<file path="src/rtl/fnd_pkg.sv">
// Shared constants, segment codes and converter state encoding for the
// 4-digit FND display back end.
package fnd_pkg;

    localparam int NUM_DIGITS = 4;
    localparam int BIN_W      = 14;
    localparam int MAX_COUNT  = 9999;

    // Active-low segments {dp,g,f,e,d,c,b,a}, dp off.
    localparam logic [7:0] SEG_0     = 8'hC0;
    localparam logic [7:0] SEG_1     = 8'hF9;
    localparam logic [7:0] SEG_2     = 8'hA4;
    localparam logic [7:0] SEG_3     = 8'hB0;
    localparam logic [7:0] SEG_4     = 8'h99;
    localparam logic [7:0] SEG_5     = 8'h92;
    localparam logic [7:0] SEG_6     = 8'h82;
    localparam logic [7:0] SEG_7     = 8'hF8;
    localparam logic [7:0] SEG_8     = 8'h80;
    localparam logic [7:0] SEG_9     = 8'h90;
    localparam logic [7:0] SEG_BLANK = 8'hFF;

    typedef enum logic [1:0] {
        IDLE = 2'd0,
        CONV = 2'd1,
        LOAD = 2'd2
    } conv_state_t;

    function automatic logic [7:0] bcd_to_seg(input logic [3:0] nib);
        case (nib)
            4'd0:    return SEG_0;
            4'd1:    return SEG_1;
            4'd2:    return SEG_2;
            4'd3:    return SEG_3;
            4'd4:    return SEG_4;
            4'd5:    return SEG_5;
            4'd6:    return SEG_6;
            4'd7:    return SEG_7;
            4'd8:    return SEG_8;
            4'd9:    return SEG_9;
            default: return SEG_BLANK;
        endcase
    endfunction

endpackage

</file>
<file path="src/rtl/bin2bcd_seq.sv">
// Sequential double-dabble converter (14-bit binary -> 4 BCD digits) with a
// one-deep last-wins pending slot so a new count is never dropped while busy.
module bin2bcd_seq
    import fnd_pkg::*;
(
    input  logic             clk,
    input  logic             reset,
    input  logic [BIN_W-1:0] bin_in,
    input  logic             bin_valid,
    output logic             busy,
    output logic [15:0]      bcd_out,
    output logic             bcd_update
);

    localparam logic [3:0]       LAST_STEP = 4'(BIN_W - 1);
    localparam logic [BIN_W-1:0] MAX_BIN   = BIN_W'(MAX_COUNT);

    conv_state_t      state_q, state_d;
    logic [BIN_W-1:0] bin_q, bin_d;
    logic [15:0]      bcd_q, bcd_d;
    logic [3:0]       cnt_q, cnt_d;
    logic [BIN_W-1:0] pend_q, pend_d;
    logic             pend_v_q, pend_v_d;
    logic [BIN_W-1:0] bin_sat;
    logic [15:0]      adj;

    always_comb begin
        bin_sat = (bin_in > MAX_BIN) ? MAX_BIN : bin_in;

        adj = bcd_q;
        for (int i = 0; i < NUM_DIGITS; i++) begin
            if (bcd_q[4*i +: 4] >= 4'd5) adj[4*i +: 4] = bcd_q[4*i +: 4] + 4'd3;
        end

        state_d    = state_q;
        bin_d      = bin_q;
        bcd_d      = bcd_q;
        cnt_d      = cnt_q;
        pend_d     = pend_q;
        pend_v_d   = pend_v_q;
        bcd_update = 1'b0;

        case (state_q)
            IDLE: begin
                if (bin_valid) begin
                    bin_d   = bin_sat;
                    bcd_d   = '0;
                    cnt_d   = '0;
                    state_d = CONV;
                end
            end
            CONV: begin
                bcd_d = {adj[14:0], bin_q[BIN_W-1]};
                bin_d = {bin_q[BIN_W-2:0], 1'b0};
                cnt_d = cnt_q + 4'd1;
                if (cnt_q == LAST_STEP) state_d = LOAD;
                if (bin_valid) begin
                    pend_d   = bin_sat;
                    pend_v_d = 1'b1;
                end
            end
            LOAD: begin
                bcd_update = 1'b1;
                bcd_d      = '0;
                cnt_d      = '0;
                pend_v_d   = 1'b0;
                // A strobe arriving with an empty slot is captured and consumed
                // in the same cycle, so busy never drops while work remains.
                if (pend_v_q) begin
                    bin_d   = pend_q;
                    state_d = CONV;
                    if (bin_valid) begin
                        pend_d   = bin_sat;
                        pend_v_d = 1'b1;
                    end
                end else if (bin_valid) begin
                    bin_d   = bin_sat;
                    state_d = CONV;
                end else begin
                    state_d = IDLE;
                end
            end
            default: state_d = IDLE;
        endcase
    end

    always_ff @(posedge clk or posedge reset) begin
        if (reset) begin
            state_q  <= IDLE;
            bin_q    <= '0;
            bcd_q    <= '0;
            cnt_q    <= '0;
            pend_q   <= '0;
            pend_v_q <= 1'b0;
        end else begin
            state_q  <= state_d;
            bin_q    <= bin_d;
            bcd_q    <= bcd_d;
            cnt_q    <= cnt_d;
            pend_q   <= pend_d;
            pend_v_q <= pend_v_d;
        end
    end

    assign busy    = (state_q != IDLE);
    assign bcd_out = bcd_q;

endmodule

</file>
<file path="src/rtl/fnd_scan_controller.sv">
// Display back end: converts the count to BCD and time-multiplexes the four
// digits onto a common-anode 7-segment display with registered pins.
module fnd_scan_controller
    import fnd_pkg::*;
#(
    parameter int SCAN_DIV = 100_000,
    parameter int BLANK_LZ = 0
) (
    input  logic             clk,
    input  logic             reset,
    input  logic [BIN_W-1:0] count_in,
    input  logic             count_valid,
    input  logic [3:0]       dot_in,
    output logic             busy,
    output logic [3:0]       fnd_digit,
    output logic [7:0]       fnd_data
);

    localparam int            PW         = (SCAN_DIV > 1) ? $clog2(SCAN_DIV) : 1;
    localparam logic [PW-1:0] PRESC_LAST = PW'(SCAN_DIV - 1);

    logic [15:0]   bcd_out;
    logic          bcd_update;
    logic [PW-1:0] presc_q, presc_d;
    logic [1:0]    sel_q, sel_d;
    logic [15:0]   bcd_disp_q, bcd_disp_d;
    logic [3:0]    digit_q, digit_d;
    logic [7:0]    data_q, data_d;
    logic [3:0]    nib;
    logic [3:0]    lz;
    logic [7:0]    seg;

    bin2bcd_seq u_conv (
        .clk        (clk),
        .reset      (reset),
        .bin_in     (count_in),
        .bin_valid  (count_valid),
        .busy       (busy),
        .bcd_out    (bcd_out),
        .bcd_update (bcd_update)
    );

    always_comb begin
        presc_d = presc_q + 1'b1;
        sel_d   = sel_q;
        if (presc_q == PRESC_LAST) begin
            presc_d = '0;
            sel_d   = sel_q + 2'd1;
        end

        bcd_disp_d = bcd_update ? bcd_out : bcd_disp_q;

        nib = bcd_disp_q[{sel_q, 2'b00} +: 4];
        // lz[i]: digit i and every digit above it are zero; ones never blanks.
        lz[3] = (bcd_disp_q[15:12] == 4'd0);
        lz[2] = lz[3] && (bcd_disp_q[11:8] == 4'd0);
        lz[1] = lz[2] && (bcd_disp_q[7:4] == 4'd0);
        lz[0] = 1'b0;

        seg     = bcd_to_seg(nib);
        digit_d = ~(4'b0001 << sel_q);
        data_d  = {~dot_in[sel_q], seg[6:0]};
        if ((BLANK_LZ != 0) && lz[sel_q]) data_d = SEG_BLANK;
    end

    always_ff @(posedge clk or posedge reset) begin
        if (reset) begin
            presc_q    <= '0;
            sel_q      <= '0;
            bcd_disp_q <= '0;
            digit_q    <= 4'b1111;
            data_q     <= SEG_BLANK;
        end else begin
            presc_q    <= presc_d;
            sel_q      <= sel_d;
            bcd_disp_q <= bcd_disp_d;
            digit_q    <= digit_d;
            data_q     <= data_d;
        end
    end

    assign fnd_digit = digit_q;
    assign fnd_data  = data_q;

endmodule

</file>
<file path="config.mk">
export PLATFORM = ihp-sg13g2
export DESIGN_NAME = fnd_scan_controller
export DESIGN_NICKNAME = d
export VERILOG_FILES = /design/src/rtl/fnd_pkg.sv /design/src/rtl/bin2bcd_seq.sv /design/src/rtl/fnd_scan_controller.sv
export SDC_FILE = /design/constraint.sdc
export NUM_CORES = 1
export LEC_CHECK = 0
export ABC_AREA = 0
export ABC_CLOCK_PERIOD_IN_PS = 1600
export BUFFER_PORTS_ARGS = -buffer_cell sg13g2_buf_4
export CAP_MARGIN = 20
export CORE_MARGIN = 18
export CORE_UTILIZATION = 45
export DETAILED_ROUTE_END_ITERATION = 8
export PLACE_DENSITY = 0.7
export SLEW_MARGIN = 40
export SYNTH_ARGS = -nofsm -noshare
export SYNTH_HDL_FRONTEND = slang
export SYNTH_HIERARCHICAL = 1
export SYNTH_SLANG_ARGS = --single-unit
</file>
<file path="constraint.sdc">
create_clock -name clk -period 1.6 [get_ports clk]
set_clock_uncertainty 0.2 [all_clocks]
set_input_delay 0.24 -clock clk [delete_from_list [all_inputs] [get_ports clk]]
set_output_delay 0.24 -clock clk [all_outputs]
set_load 0.01 [all_outputs]
</file>
==> insert_results.sql, run 1 <==
INSERT INTO impl_metrics (metric_group, metric, value, unit) VALUES
('floorplan', 'placement_row_count', '36', ''),
('floorplan', 'nWellTaps', '0', ''),
('pwr', 'leakagePower', '600', 'nW'),
('sta', 'hold_viol_final', '0', ''),
('logic_synthesis', 'synth_flop_cell', 'sg13g2_dfrbpq_1', ''),
('floorplan', 'overall_die_height', '176', 'um'),
('logic_synthesis', 'yosysTopAreaCellShare', '54.2', '%'),
('route', 'detail_route.wirelength.metal2', '8.10', 'mm'),
('outcome', 'violations', 'max-fanout violations', ''),
('floorplan', 'ioPinCount', '34', ''),
('logic_synthesis', 'ys_top_cells_by_count', '98 x sg13g2_dfrbpq_1, 50 x sg13g2_o21ai_1, 38 x sg13g2_nand2_1', ''),
('worst_setup_path', 'timing.critical_path.arrival', '1.47', 'ns'),
('logic_synthesis', 'yosys.cell_count.top_type', 'sg13g2_dfrbpq_1', ''),
('clock_tree', 'worst_setup_hold_path_clk_slew', '0.03', 'ns'),
('logic_synthesis', 'syn_nets', '510', ''),
('clock_tree', 'cts_max_level', '4', ''),
('floorplan', 'effective_utilization_at_floorplan', '46.6', '%'),
('clock_tree', 'cts_repair_resize_count', '0', ''),
('finish', 'final_net_count', '605', ''),
('floorplan', 'dieArea', '0.0311', 'mm^2'),
('sta', 'worstMarginPinSlew', '0.367', 'ns'),
('floorplan', 'core_region_area', '0.0190', 'mm^2'),
('logic_synthesis', 'number_of_storage_elements_in_the_synthesis_netlist', '98', ''),
('worst_setup_path', 'regToRegEndpoint', 'u_conv/bin_q[1]', ''),
('worst_setup_path', 'timing.critical_path.from_type', 'input pin', ''),
('floorplan', 'die_width', '176', 'um'),
('worst_setup_path', 'beginning_of_the_worst_register_to_register_path', 'u_conv/state_q[0]', ''),
('sta', 'share_of_the_clock_period_used_by_the_worst_path_after_layout', '94.2', '%'),
('place', 'port_buffers', '33', ''),
('pwr', 'power-per-cell-area', '630', 'mW/mm^2'),
('route', 'ant_nets', '0', ''),
('clock_tree', 'clock_sink_count', '98', ''),
('worst_setup_path', 'critical_path.max_fanout', '8', ''),
('logic_synthesis', 'synthesized_instance_count', '489', ''),
('clock_tree', 'tritoncts', 'built', ''),
('outcome', 'run_status', 'complete, but fails checks', ''),
('global_routing', 'grt_overflow', '0', ''),
('run', 'max_cap_violations', '0', ''),
('finish', 'diodes', '0', ''),
('sta', 'setup_viol', '0', ''),
('global_routing', 'number_of_global_route_vias_before_repair', '3824', ''),
('route', 'metal4_length', '486', 'um'),
('logic_synthesis', 'yosysWarningCount', '19', ''),
('route', 'drc', '0', ''),
('min_path', 'timing.hold.worst.class', 'in -> async', ''),
('route', 'drt_first_pass_iters', '4', ''),
('route', 'dr_wl_metal3', '5.97', 'mm'),
('logic_synthesis', 'yosys.area.top_type', 'sg13g2_dfrbpq_1', ''),
('route', 'routed_wire_length_per_instance', '24.4', 'um'),
('worst_setup_path', 'worstPathRequired', '1.56', 'ns'),
('worst_setup_path', 'r2r_depth', '5', ''),
('sta', 'rsz_0062_raised_after_global_routing', 'false', ''),
('finish', 'layout-drive-gt1-share', '10.1', '%'),
('global_routing', 'grt_pass1_wl', '23.8', 'mm'),
('logic_synthesis', 'synthesis.area_per_instance', '18.1', 'um^2'),
('global_routing', 'antenna_found_initial', '0', ''),
('sta', 'slew-limit-headroom', '85.4', '%'),
('route', 'finalWirelength', '14.5', 'mm'),
('finish', 'areaGrowthSynthToFinish', '19.2', '%'),
('place', 'place.detailed.hpwl', '10.8', 'mm'),
('sta', 'drv_fanout', '1', ''),
('logic_synthesis', 'ys_types', '33', ''),
('global_routing', 'grtUsageTotal', '6.55', '%'),
('route', 'dr_total_vias', '3863', ''),
('place', 'gp_routability_congestion', '0.497', ''),
('finish', 'layout.core_utilization', '55.5', '%'),
('pwr', 'p_total', '6.65', 'mW'),
('logic_synthesis', 'synth_sequential_area_ratio', '54.2', '%'),
('sta', 'fmax', '0.663', 'GHz'),
('place', 'place_ws', '0.117', 'ns'),
('logic_synthesis', 'syn-cell-area', '0.00886', 'mm^2');
==> metrics by stage <==
stage	hold WS (ns)	cell area, um^2	std cells
final	0.0407	10600	596
after global routing	0.0371	10600	596
after CTS	0.0356	10500	595
after detailed placement	0.0808	9520	552
after global placement	0.0768	9520	552
after floorplan	0.0622	8860	489
==> sequential cells by signal, summed over array words and instances (netlist names) <==
signal,flops
u_conv/cnt_q,4
fnd_data,8
presc_q,17
u_conv/pend_q,14
sel_q,2
u_conv/bin_q,14
u_conv/pend_v_q,1
fnd_digit,4
u_conv/state_q,2
bcd_disp_q,16
u_conv/bcd_out,16
==> layout by cell type, fill, tap and decap left out, types with 2 or more instances in the layout <==
cell type / count
sg13g2_buf_4: 34
sg13g2_nand3b_1: 4
sg13g2_nor3_1: 13
sg13g2_dlygate4sd3_1: 12
sg13g2_nor2b_1: 15
sg13g2_mux2_1: 23
sg13g2_and2_1: 11
sg13g2_a22oi_1: 6
sg13g2_nor4_1: 2
sg13g2_inv_1: 47
sg13g2_a21oi_1: 25
sg13g2_nand4_1: 10
sg13g2_mux4_1: 5
sg13g2_o21ai_1: 50
sg13g2_and3_1: 3
sg13g2_nor2_1: 31
sg13g2_buf_1: 50
sg13g2_buf_16: 16
sg13g2_a21o_1: 11
sg13g2_xnor2_1: 14
sg13g2_nand2b_1: 8
sg13g2_dfrbpq_1: 98
sg13g2_xor2_1: 9
sg13g2_nand3_1: 21
sg13g2_a221oi_1: 19
sg13g2_and4_1: 3
sg13g2_or2_1: 6
sg13g2_buf_8: 3
sg13g2_nand2_1: 38
sg13g2_buf_2: 4
==> worst max-delay path, stage by stage <==
cell and delay [ns]:
sg13g2_dlygate4sd3_1 0.37, sg13g2_buf_4 0.08, sg13g2_o21ai_1 0.29, sg13g2_nand2b_1 0.19, sg13g2_a221oi_1 0.18, sg13g2_a221oi_1 0.11
==> worst max path at each step <==
stage | slack, ns | from | cells past startpoint | endpoint
final | 0.09 | count_in[11] | 6 | u_conv/bin_q[9]
after global routing | 0.009 | count_in[11] | 6 | u_conv/bin_q[8]
after CTS | 0.04 | count_in[11] | 6 | u_conv/pend_q[5]
after detailed placement | 0.12 | count_in[12] | 5 | u_conv/pend_q[5]
after global placement | 0.16 | count_in[12] | 5 | u_conv/pend_q[7]
after floorplan | 0.01 | u_conv/state_q[1] | 7 | bcd_disp_q[0]
==> per-layer routing <==
| metal | share of wire, % | up-vias | GRT usage, % |
|---|---|---|---|
| Metal2 | 56 | 1752 | 17.9 |
| Metal1 | - | 1999 | - |
| Metal4 | 3.3 | 0 | 0.175 |
| Metal3 | 41 | 112 | 9.16 |
| Metal5 | 0 | - | 0 |
==> area by class of cell <==
type | instances | area (um^2)
clock inverter | 14 | 76.2
timing repair buffer | 102 | 1140
clock buffer | 17 | 749
sequential | 98 | 4800
fill | 1006 | 8450
inverter | 33 | 180
multi-input combinational | 332 | 3610
==> power by group <==
part / total [mW] / internal, mW / switching (mW)
clock network: 2.27 / 1.52 / 0.743
logic: 0.597 / 0.339 / 0.259
registers: 3.79 / 3.69 / 0.105
total: 6.65 / 5.55 / 1.11
==> what timing repair did <==
| action | CTS | global route |
|---|---|---|
| setup endpoints to repair | 0 | 10 |
| hold buffers | 12 | 0 |
| setup buffers | 0 | 1 |
| hold endpoints to repair | 18 | 0 |
==> logic make-up after synthesis <==
family | Yosys count | synth area share (%)
muxes | 28 | 6.86
DFF | 98 | 54.2
xor gates and xnor gates | 23 | 3.77
buffers and inverters | 59 | 4.98
AOI/OAI and AO/OA | 111 | 13.1
and+or+nand+nor | 170 | 17.1
(Power assumes the default switching activity.)
==> inputs of run 2 (changes only) <==
--- a/config.mk
+++ b/config.mk
@@ -13,6 +13,7 @@
 export CORE_UTILIZATION = 45
 export DETAILED_ROUTE_END_ITERATION = 8
 export PLACE_DENSITY = 0.7
+export RECOVER_POWER = 100
 export SLEW_MARGIN = 40
 export SYNTH_ARGS = -nofsm -noshare
 export SYNTH_HDL_FRONTEND = slang
==> insert_results.sql, run 2 (synthesized netlist as in run 1, its figures left out) <==
INSERT INTO impl_metrics (metric_group, metric, value, unit) VALUES
('min_path', 'worst_hold_path.num_cells', '4', ''),
('clock_tree', 'worst_setup_hold_path_clk_slew', '0.03', 'ns'),
('run', 'max_cap_violations', '0', ''),
('sta', 'setup_tns', '0', 'ns'),
('route', 'detailedRoute.firstIterationViolations', '269', ''),
('clock_tree', 'cts_max_level', '4', ''),
('finish', 'final_area', '0.0105', 'mm^2'),
('pwr', 'p_total', '6.60', 'mW'),
('worst_setup_path', 'critical_path.max_fanout', '8', ''),
('worst_setup_path', 'beginning_of_the_worst_register_to_register_path', 'sel_q[1]', ''),
('place', 'place.detailed.hpwl', '10.8', 'mm'),
('worst_setup_path', 'timing.critical_path.arrival', '1.47', 'ns'),
('pwr', 'clkPwrFrac', '34.3', '%'),
('pwr', 'power.share.sequential', '57.4', '%'),
('pwr', 'p_sw', '1.10', 'mW'),
('worst_setup_path', 'crit_path_frequent_cell', 'sg13g2_a221oi_1', ''),
('worst_setup_path', 'worstPathRequired', '1.56', 'ns'),
('floorplan', 'overall_die_height', '176', 'um'),
('sta', 'share_of_the_clock_period_used_by_the_worst_path_after_layout', '94.4', '%'),
('clock_tree', 'root_buffer', 'sg13g2_buf_8', ''),
('floorplan', 'die_width', '176', 'um'),
('sta', 'slew-limit-headroom', '85.1', '%'),
('finish', 'final_common_cell', 'sg13g2_dfrbpq_1', ''),
('worst_setup_path', 'regToRegEndpoint', 'fnd_data[7]', ''),
('pwr', 'p_sw_share', '16.7', '%'),
('pwr', 'leakagePower', '602', 'nW'),
('route', 'drc', '0', ''),
('pwr', 'combPwrFrac', '8.3', '%'),
('worst_setup_path', 'critical_path_buf_inv_count', '2', ''),
('place', 'postPlaceCellArea', '0.00952', 'mm^2'),
('clock_tree', 'numCtsBuffers', '17', ''),
('worst_setup_path', 'endpoint', 'u_conv/bin_q[9]', ''),
('worst_setup_path', 'timing.critical_path.from', 'count_in[11]', ''),
('worst_setup_path', 'crit_path_category', 'in -> reg', ''),
('clock_tree', 'tritoncts', 'built', ''),
('finish', 'layout-drive-gt1-share', '6.21', '%'),
('finish', 'final.fill_count', '1013', ''),
('finish', 'layout.core_utilization', '55.0', '%'),
('clock_tree', 'clock_sink_count', '98', ''),
('place', 'port_buffers', '33', ''),
('worst_setup_path', 'max_stage_delay', '0.37', 'ns'),
('route', 'ant_nets', '0', ''),
('pwr', 'peak_supply_drop', '8.71', 'mV'),
('sta', 'fmax', '0.662', 'GHz'),
('sta', 'hold_viol_final', '0', ''),
('worst_setup_path', 'worst_path_dominant_cell_family', 'compound AO/OA/AOI/OAI gates', ''),
('sta', 'setup_viol', '0', ''),
('worst_setup_path', 'cpMaxStageDelayCell', 'sg13g2_dlygate4sd3_1', ''),
('global_routing', 'grt_overflow', '0', ''),
('worst_setup_path', 'critical_path.endpoint_type', 'flop', ''),
('worst_setup_path', 'r2r_depth', '3', ''),
('route', 'routed_wire_length_per_instance', '24.4', 'um'),
('pwr', 'power-per-cell-area', '631', 'mW/mm^2'),
('outcome', 'violations', 'max-fanout violations', ''),
('finish', 'layout.cells.most_common_list', '98 x sg13g2_dfrbpq_1, 62 x sg13g2_buf_1, 50 x sg13g2_o21ai_1', ''),
('route', 'dr_total_vias', '3827', ''),
('place', 'gp_routability_congestion', '0.497', ''),
('finish', 'diodes', '0', ''),
('finish', 'largest_register', 'presc_q', ''),
('route', 'dr_wl_metal3', '5.91', 'mm'),
('global_routing', 'grtUsageTotal', '6.55', '%'),
('floorplan', 'core_region_area', '0.0190', 'mm^2'),
('sta', 'drv_fanout', '1', ''),
('route', 'finalWirelength', '14.5', 'mm'),
('worst_setup_path', 'timing.critical_path.cells', 'dlygate4sd3_1 > buf_4 > o21ai_1 > nand2b_1 > a221oi_1 > a221oi_1', ''),
('sta', 'rsz_0062_raised_after_global_routing', 'false', ''),
('route', 'drt_first_pass_iters', '6', ''),
('worst_setup_path', 'path_depth', '6', ''),
('sta', 'worstMarginPinSlew', '0.374', 'ns'),
('floorplan', 'effective_utilization_at_floorplan', '46.6', '%'),
('route', 'detail_route.wirelength.metal2', '8.19', 'mm'),
('clock_tree', 'max-clock-path-buffers', '2', ''),
('worst_setup_path', 'regToRegSetupSlack', '0.17', 'ns'),
('pwr', 'p_int', '5.50', 'mW'),
('global_routing', 'largest_net_degree_at_the_start_of_global_routing', '17', ''),
('sta', 'drv_slew', '0', ''),
('route', 'metal4_length', '433', 'um'),
('global_routing', 'grt_pass1_wl', '23.8', 'mm'),
('floorplan', 'placement_row_count', '36', ''),
('clock_tree', 'clk_latency', '0.30', 'ns'),
('global_routing', 'number_of_global_route_vias_before_repair', '3824', ''),
('sta', 'hold_slack', '0.0477', 'ns'),
('min_path', 'timing.hold.worst.class', 'in -> reg', ''),
('floorplan', 'ioPinCount', '34', ''),
('finish', 'final_net_count', '605', ''),
('finish', 'areaGrowthSynthToFinish', '18.1', '%'),
('global_routing', 'antenna_found_initial', '0', ''),
('sta', 'post-route-min-period', '1.51', 'ns'),
('outcome', 'run_status', 'complete, but fails checks', ''),
('floorplan', 'dieArea', '0.0311', 'mm^2'),
('route', 'vias_per_cell', '6.42', ''),
('floorplan', 'nWellTaps', '0', ''),
('worst_setup_path', 'timing.critical_path.from_type', 'input pin', ''),
('finish', 'largest_register_ffs', '17', '');
## run 2: cell count changes in the layout (fill, tap and decap cells not counted), sizes merged
cell	delta
dlygate4sd2	+9
buf	-9
## run 2: per-layer routing
layer	track usage, %	vias up	share of wire, %
Metal5	0	-	0.021
Metal4	0.175	2	3.0
Metal3	9.16	88	41
Metal2	17.9	1734	56
Metal1	-	2003	-
## run 2: power by group through the flow
stage	Combinational (mW)	Sequential, mW	Clock (mW)
6_report	0.546	3.79	2.27
3_3_place_gp	0.561	3.82	0
5_1_grt	0.614	3.82	2.40
2_1_floorplan	0.365	3.78	0
3_5_place_dp	0.580	3.82	0
4_1_cts	0.603	3.80	2.30
## run 2: through the flow
stage / setup slack (ns) / instances
5_1_grt: 0.00933 / 596
4_1_cts: 0.0394 / 595
3_5_place_dp: 0.117 / 552
6_report: 0.0894 / 596
3_3_place_gp: 0.162 / 552
2_1_floorplan: 0.00975 / 489
## run 2: cell type report
type	instances	area [um^2]	share of cell area, %
Sequential cell	98	4800	45.9
Multi-Input combinational cell	332	3610	34.5
Timing Repair Buffer	102	1050	10.0
Clock buffer	17	749	7.17
Inverter	33	180	1.72
Clock inverter	14	76.2	0.729
## run 2: how the worst min path moves through the flow
stage | start | to | slack, ns
global placement | u_conv/pend_q[3] | u_conv/pend_q[3] | 0.08
finish | count_in[4] | u_conv/bin_q[4] | 0.05
CTS | reset | presc_q[3] | 0.04
floorplan | u_conv/pend_q[1] | u_conv/pend_q[1] | 0.06
global route | count_in[12] | u_conv/pend_q[12] | 0.06
detailed placement | u_conv/pend_q[6] | u_conv/pend_q[6] | 0.08
## run 2: worst reg2reg max path, delay by kind of cell (launching register included)
kind | cells | stage delay (ns)
buffers and inverters | 2 | 0.58
flip-flops | 1 | 0.28
multiplexers | 1 | 0.26
## run 2: what timing repair did
item / in CTS / in global routing
endpoints found under the hold margin: 18 / 0
hold buffers: 12 / 0
gates resized for setup: 0 / 0
setup buffers: 0 / 1
endpoints found under the setup margin: 0 / 10
==> inputs of run 3 (changes only) <==
--- a/config.mk
+++ b/config.mk
@@ -5,7 +5,7 @@
 export SDC_FILE = /design/constraint.sdc
 export NUM_CORES = 1
 export LEC_CHECK = 0
-export ABC_AREA = 0
+export ABC_AREA = 1
 export ABC_CLOCK_PERIOD_IN_PS = 1600
 export BUFFER_PORTS_ARGS = -buffer_cell sg13g2_buf_4
 export CAP_MARGIN = 20
==> insert_results.sql, run 3 <==
INSERT INTO impl_metrics (metric_group, metric, value, unit) VALUES
('finish', 'final_net_count', '657', ''),
('worst_setup_path', 'cpMaxStageDelayCell', 'sg13g2_dlygate4sd3_1', ''),
('global_routing', 'number_of_global_route_vias_before_repair', '3899', ''),
('pwr', 'p_sw_share', '20.7', '%'),
('finish', 'layout.cells.most_common_list', '97 x sg13g2_inv_1, 94 x sg13g2_dfrbpq_1, 83 x sg13g2_nand2_1', ''),
('pwr', 'combPwrFrac', '15.8', '%'),
('logic_synthesis', 'synth.area.top_cells', 'sg13g2_dfrbpq_1 56%, sg13g2_nand2_1 7.1%, sg13g2_o21ai_1 6.2%', ''),
('logic_synthesis', 'yosys.area.top_type', 'sg13g2_dfrbpq_1', ''),
('finish', 'layout.core_utilization', '53.5', '%'),
('place', 'gp_routability_congestion', '0.499', ''),
('run', 'max_cap_violations', '0', ''),
('floorplan', 'dieArea', '0.0301', 'mm^2'),
('finish', 'layout-drive-gt1-share', '8.02', '%'),
('sta', 'fmax', '0.656', 'GHz'),
('worst_setup_path', 'timing.critical_path.from_type', 'input pin', ''),
('logic_synthesis', 'syn_nets', '550', ''),
('worst_setup_path', 'critical_path.max_fanout', '6', ''),
('route', 'drc', '0', ''),
('logic_synthesis', 'number_of_storage_elements_in_the_synthesis_netlist', '98', ''),
('logic_synthesis', 'yosys.cell_count.top_type', 'sg13g2_dfrbpq_1', ''),
('pwr', 'power-per-cell-area', '680', 'mW/mm^2'),
('sta', 'hold_viol_final', '0', ''),
('global_routing', 'largest_net_degree_at_the_start_of_global_routing', '17', ''),
('finish', 'largest_register_ffs', '17', ''),
('finish', 'final_area', '0.0100', 'mm^2'),
('logic_synthesis', 'ys_types', '30', ''),
('clock_tree', 'root_buffer', 'sg13g2_buf_4', ''),
('pwr', 'peak_supply_drop', '8.38', 'mV'),
('logic_synthesis', 'yosysTopAreaCellShare', '56.4', '%'),
('sta', 'slew-limit-headroom', '89.9', '%'),
('finish', 'largest_register', 'presc_q', ''),
('floorplan', 'effective_utilization_at_floorplan', '45.6', '%'),
('finish', 'register_area', '0.00481', 'mm^2'),
('clock_tree', 'tritoncts', 'built', ''),
('pwr', 'power.share.sequential', '63.8', '%'),
('sta', 'share_of_the_clock_period_used_by_the_worst_path_after_layout', '95.3', '%'),
('logic_synthesis', 'synthesized_instance_count', '529', ''),
('logic_synthesis', 'syn-cell-area', '0.00851', 'mm^2'),
('sta', 'drv_slew', '0', ''),
('worst_setup_path', 'critical_path.endpoint_type', 'flop', ''),
('global_routing', 'grtUsageTotal', '6.36', '%'),
('place', 'port_buffers', '33', ''),
('floorplan', 'placement_row_count', '36', ''),
('floorplan', 'ioPinCount', '34', ''),
('logic_synthesis', 'synth_sequential_area_ratio', '56.4', '%'),
('pwr', 'p_total', '6.80', 'mW'),
('worst_setup_path', 'worstPathRequired', '1.60', 'ns'),
('clock_tree', 'cts_max_level', '4', ''),
('route', 'detailedRoute.firstIterationViolations', '226', ''),
('clock_tree', 'numCtsBuffers', '17', ''),
('outcome', 'run_status', 'complete, but fails checks', ''),
('clock_tree', 'max-clock-path-buffers', '2', ''),
('sta', 'drv_fanout', '1', ''),
('route', 'routed_wire_length_per_instance', '21.2', 'um'),
('worst_setup_path', 'max_stage_delay', '0.35', 'ns'),
('global_routing', 'grt_overflow', '0', ''),
('logic_synthesis', 'ys_top_cells_by_count', '98 x sg13g2_dfrbpq_1, 83 x sg13g2_nand2_1, 82 x sg13g2_inv_1', ''),
('route', 'vias_per_cell', '5.87', ''),
('worst_setup_path', 'timing.critical_path.arrival', '1.52', 'ns'),
('finish', 'diodes', '0', ''),
('finish', 'multi_input_area', '0.00314', 'mm^2'),
('route', 'ant_nets', '0', ''),
('pwr', 'leakagePower', '601', 'nW'),
('logic_synthesis', 'yosysWarningCount', '19', ''),
('route', 'dr_total_vias', '3806', ''),
('finish', 'final.fill_count', '1021', ''),
('logic_synthesis', 'synth_flop_cell', 'sg13g2_dfrbpq_1', ''),
('global_routing', 'grt_pass1_wl', '22.9', 'mm'),
('floorplan', 'nWellTaps', '0', ''),
('worst_setup_path', 'crit_path_category', 'in -> reg', ''),
('place', 'place.detailed.hpwl', '10.2', 'mm'),
('route', 'finalWirelength', '13.7', 'mm'),
('sta', 'worstMarginPinSlew', '0.253', 'ns'),
('sta', 'post-route-min-period', '1.52', 'ns'),
('floorplan', 'core_region_area', '0.0187', 'mm^2'),
('logic_synthesis', 'synthesis.area_per_instance', '16.1', 'um^2'),
('min_path', 'timing.hold.worst.class', 'reg -> reg', ''),
('clock_tree', 'worst_setup_hold_path_clk_slew', '0.04', 'ns'),
('route', 'drt_first_pass_iters', '4', ''),
('outcome', 'violations', 'max-fanout violations', ''),
('pwr', 'p_int', '5.39', 'mW'),
('floorplan', 'overall_die_height', '174', 'um'),
('finish', 'areaGrowthSynthToFinish', '17.4', '%'),
('sta', 'setup_viol', '0', ''),
('place', 'postPlaceCellArea', '0.00926', 'mm^2'),
('pwr', 'p_sw', '1.40', 'mW'),
('global_routing', 'antenna_found_initial', '0', ''),
('pwr', 'clkPwrFrac', '20.4', '%'),
('worst_setup_path', 'crit_path_frequent_cell', 'sg13g2_nand2_1', ''),
('clock_tree', 'clock_sink_count', '98', ''),
('floorplan', 'die_width', '174', 'um'),
('finish', 'final_common_cell', 'sg13g2_inv_1', ''),
('clock_tree', 'clk_latency', '0.33', 'ns'),
('worst_setup_path', 'timing.critical_path.cells', 'dlygate4sd3_1 > dlygate4sd2_1 > nand2_1 > nor2_1 > nand2_1 > nand2_1 > nand2_1 > buf_1 > nand2_1 > nand2_1 > o21ai_1', '');
## run 3: cell count changes in the layout (fill, tap and decap cells not counted), moves of 8 or more
cell / previous run / this run
sg13g2_inv_1: 47 / 97
sg13g2_and2_1: 11 / 1
sg13g2_buf_8: 1 / 17
sg13g2_a221oi_1: 19 / 0
sg13g2_a21oi_1: 25 / 39
sg13g2_o21ai_1: 50 / 58
sg13g2_buf_16: 16 / 0
sg13g2_nand2b_1: 9 / 1
sg13g2_nor2_1: 31 / 45
sg13g2_nand2_1: 38 / 83
sg13g2_buf_1: 62 / 53
sg13g2_nor2b_1: 16 / 6
## run 3: cells by family (layout without fill, tap and decap cells)
kind of cell              after synthesis  count (layout)  share of synthesized area [%]
AOI/OAI and AO/OA                     112             112                           12.3
xor gates and xnor gates               10              10                           1.70
buffers and inverters                  97             216                           6.78
DFF                                    98              98                           56.4
muxes                                  19              19                           4.05
and+or+nand+nor                       193             193                           18.8
## run 3: timing repair
item,CTS,global route
hold buffers,19,0
setup buffers,0,3
gates resized for setup,0,5
endpoints found under the hold margin,28,0
endpoints found under the setup margin,0,7
## run 3: cell type report
| class | instances | area share, % |
|---|---|---|
| Clock inverter | 14 | 0.762 |
| Multi-Input combinational cell | 334 | 31.4 |
| Timing Repair Buffer | 101 | 11.2 |
| Clock buffer | 17 | 3.92 |
| Sequential cell | 98 | 48.1 |
| Inverter | 84 | 4.63 |
## run 3: path summary, 6_finish.rpt
check                              from          endpoint  slack [ns]  depth (start not counted)
setup / recovery           count_in[10]  u_conv/pend_q[3]        0.08                         11
hold / removal               presc_q[0]        presc_q[0]        0.06                          1
setup reg to reg             presc_q[0]       presc_q[16]        0.09                          9
hold reg to reg              presc_q[0]        presc_q[0]        0.06                          1
max in group asynchronous         reset   u_conv/cnt_q[3]        0.44                          4
min in group asynchronous         reset   u_conv/bin_q[1]        0.20                          2
## run 3: metal layers
metal | part of all wire, % | wire (um) | track usage [%] | vias to the layer above
Metal5 | 0 | 0 | 0 | -
Metal4 | 2.0 | 272 | 0 | 0
Metal3 | 43 | 5940 | 9.87 | 72
Metal2 | 55 | 7530 | 16.4 | 1707
Metal1 | - | - | - | 2027
## run 3: worst max-delay path, delay by kind of cell
kind / cells / cell delay, ns
compound gates: 1 / 0.07
buf+inv: 3 / 0.69
simple gates: 7 / 0.52
## run 3: through the flow
stage          hold WS (ns)  TNS [ns]  setup WS (ns)  std cells
3_3_place_gp         0.0666         0          0.140        595
5_1_grt              0.0776  -0.00459       -0.00459        648
6_report             0.0606         0         0.0757        648
2_1_floorplan        0.0578  -0.00470       -0.00470        529
4_1_cts              0.0432         0         0.0309        645
3_5_place_dp         0.0734         0         0.0439        595
## run 3: power groups by stage
stage	Clock, mW	Sequential, mW	Combinational, mW
after floorplan	0	4.29	0.772
after detailed placement	0	4.38	1.08
final	1.39	4.34	1.07
after global routing	1.53	4.39	1.22
after global placement	0	4.37	1.04
after CTS	1.43	4.34	1.12
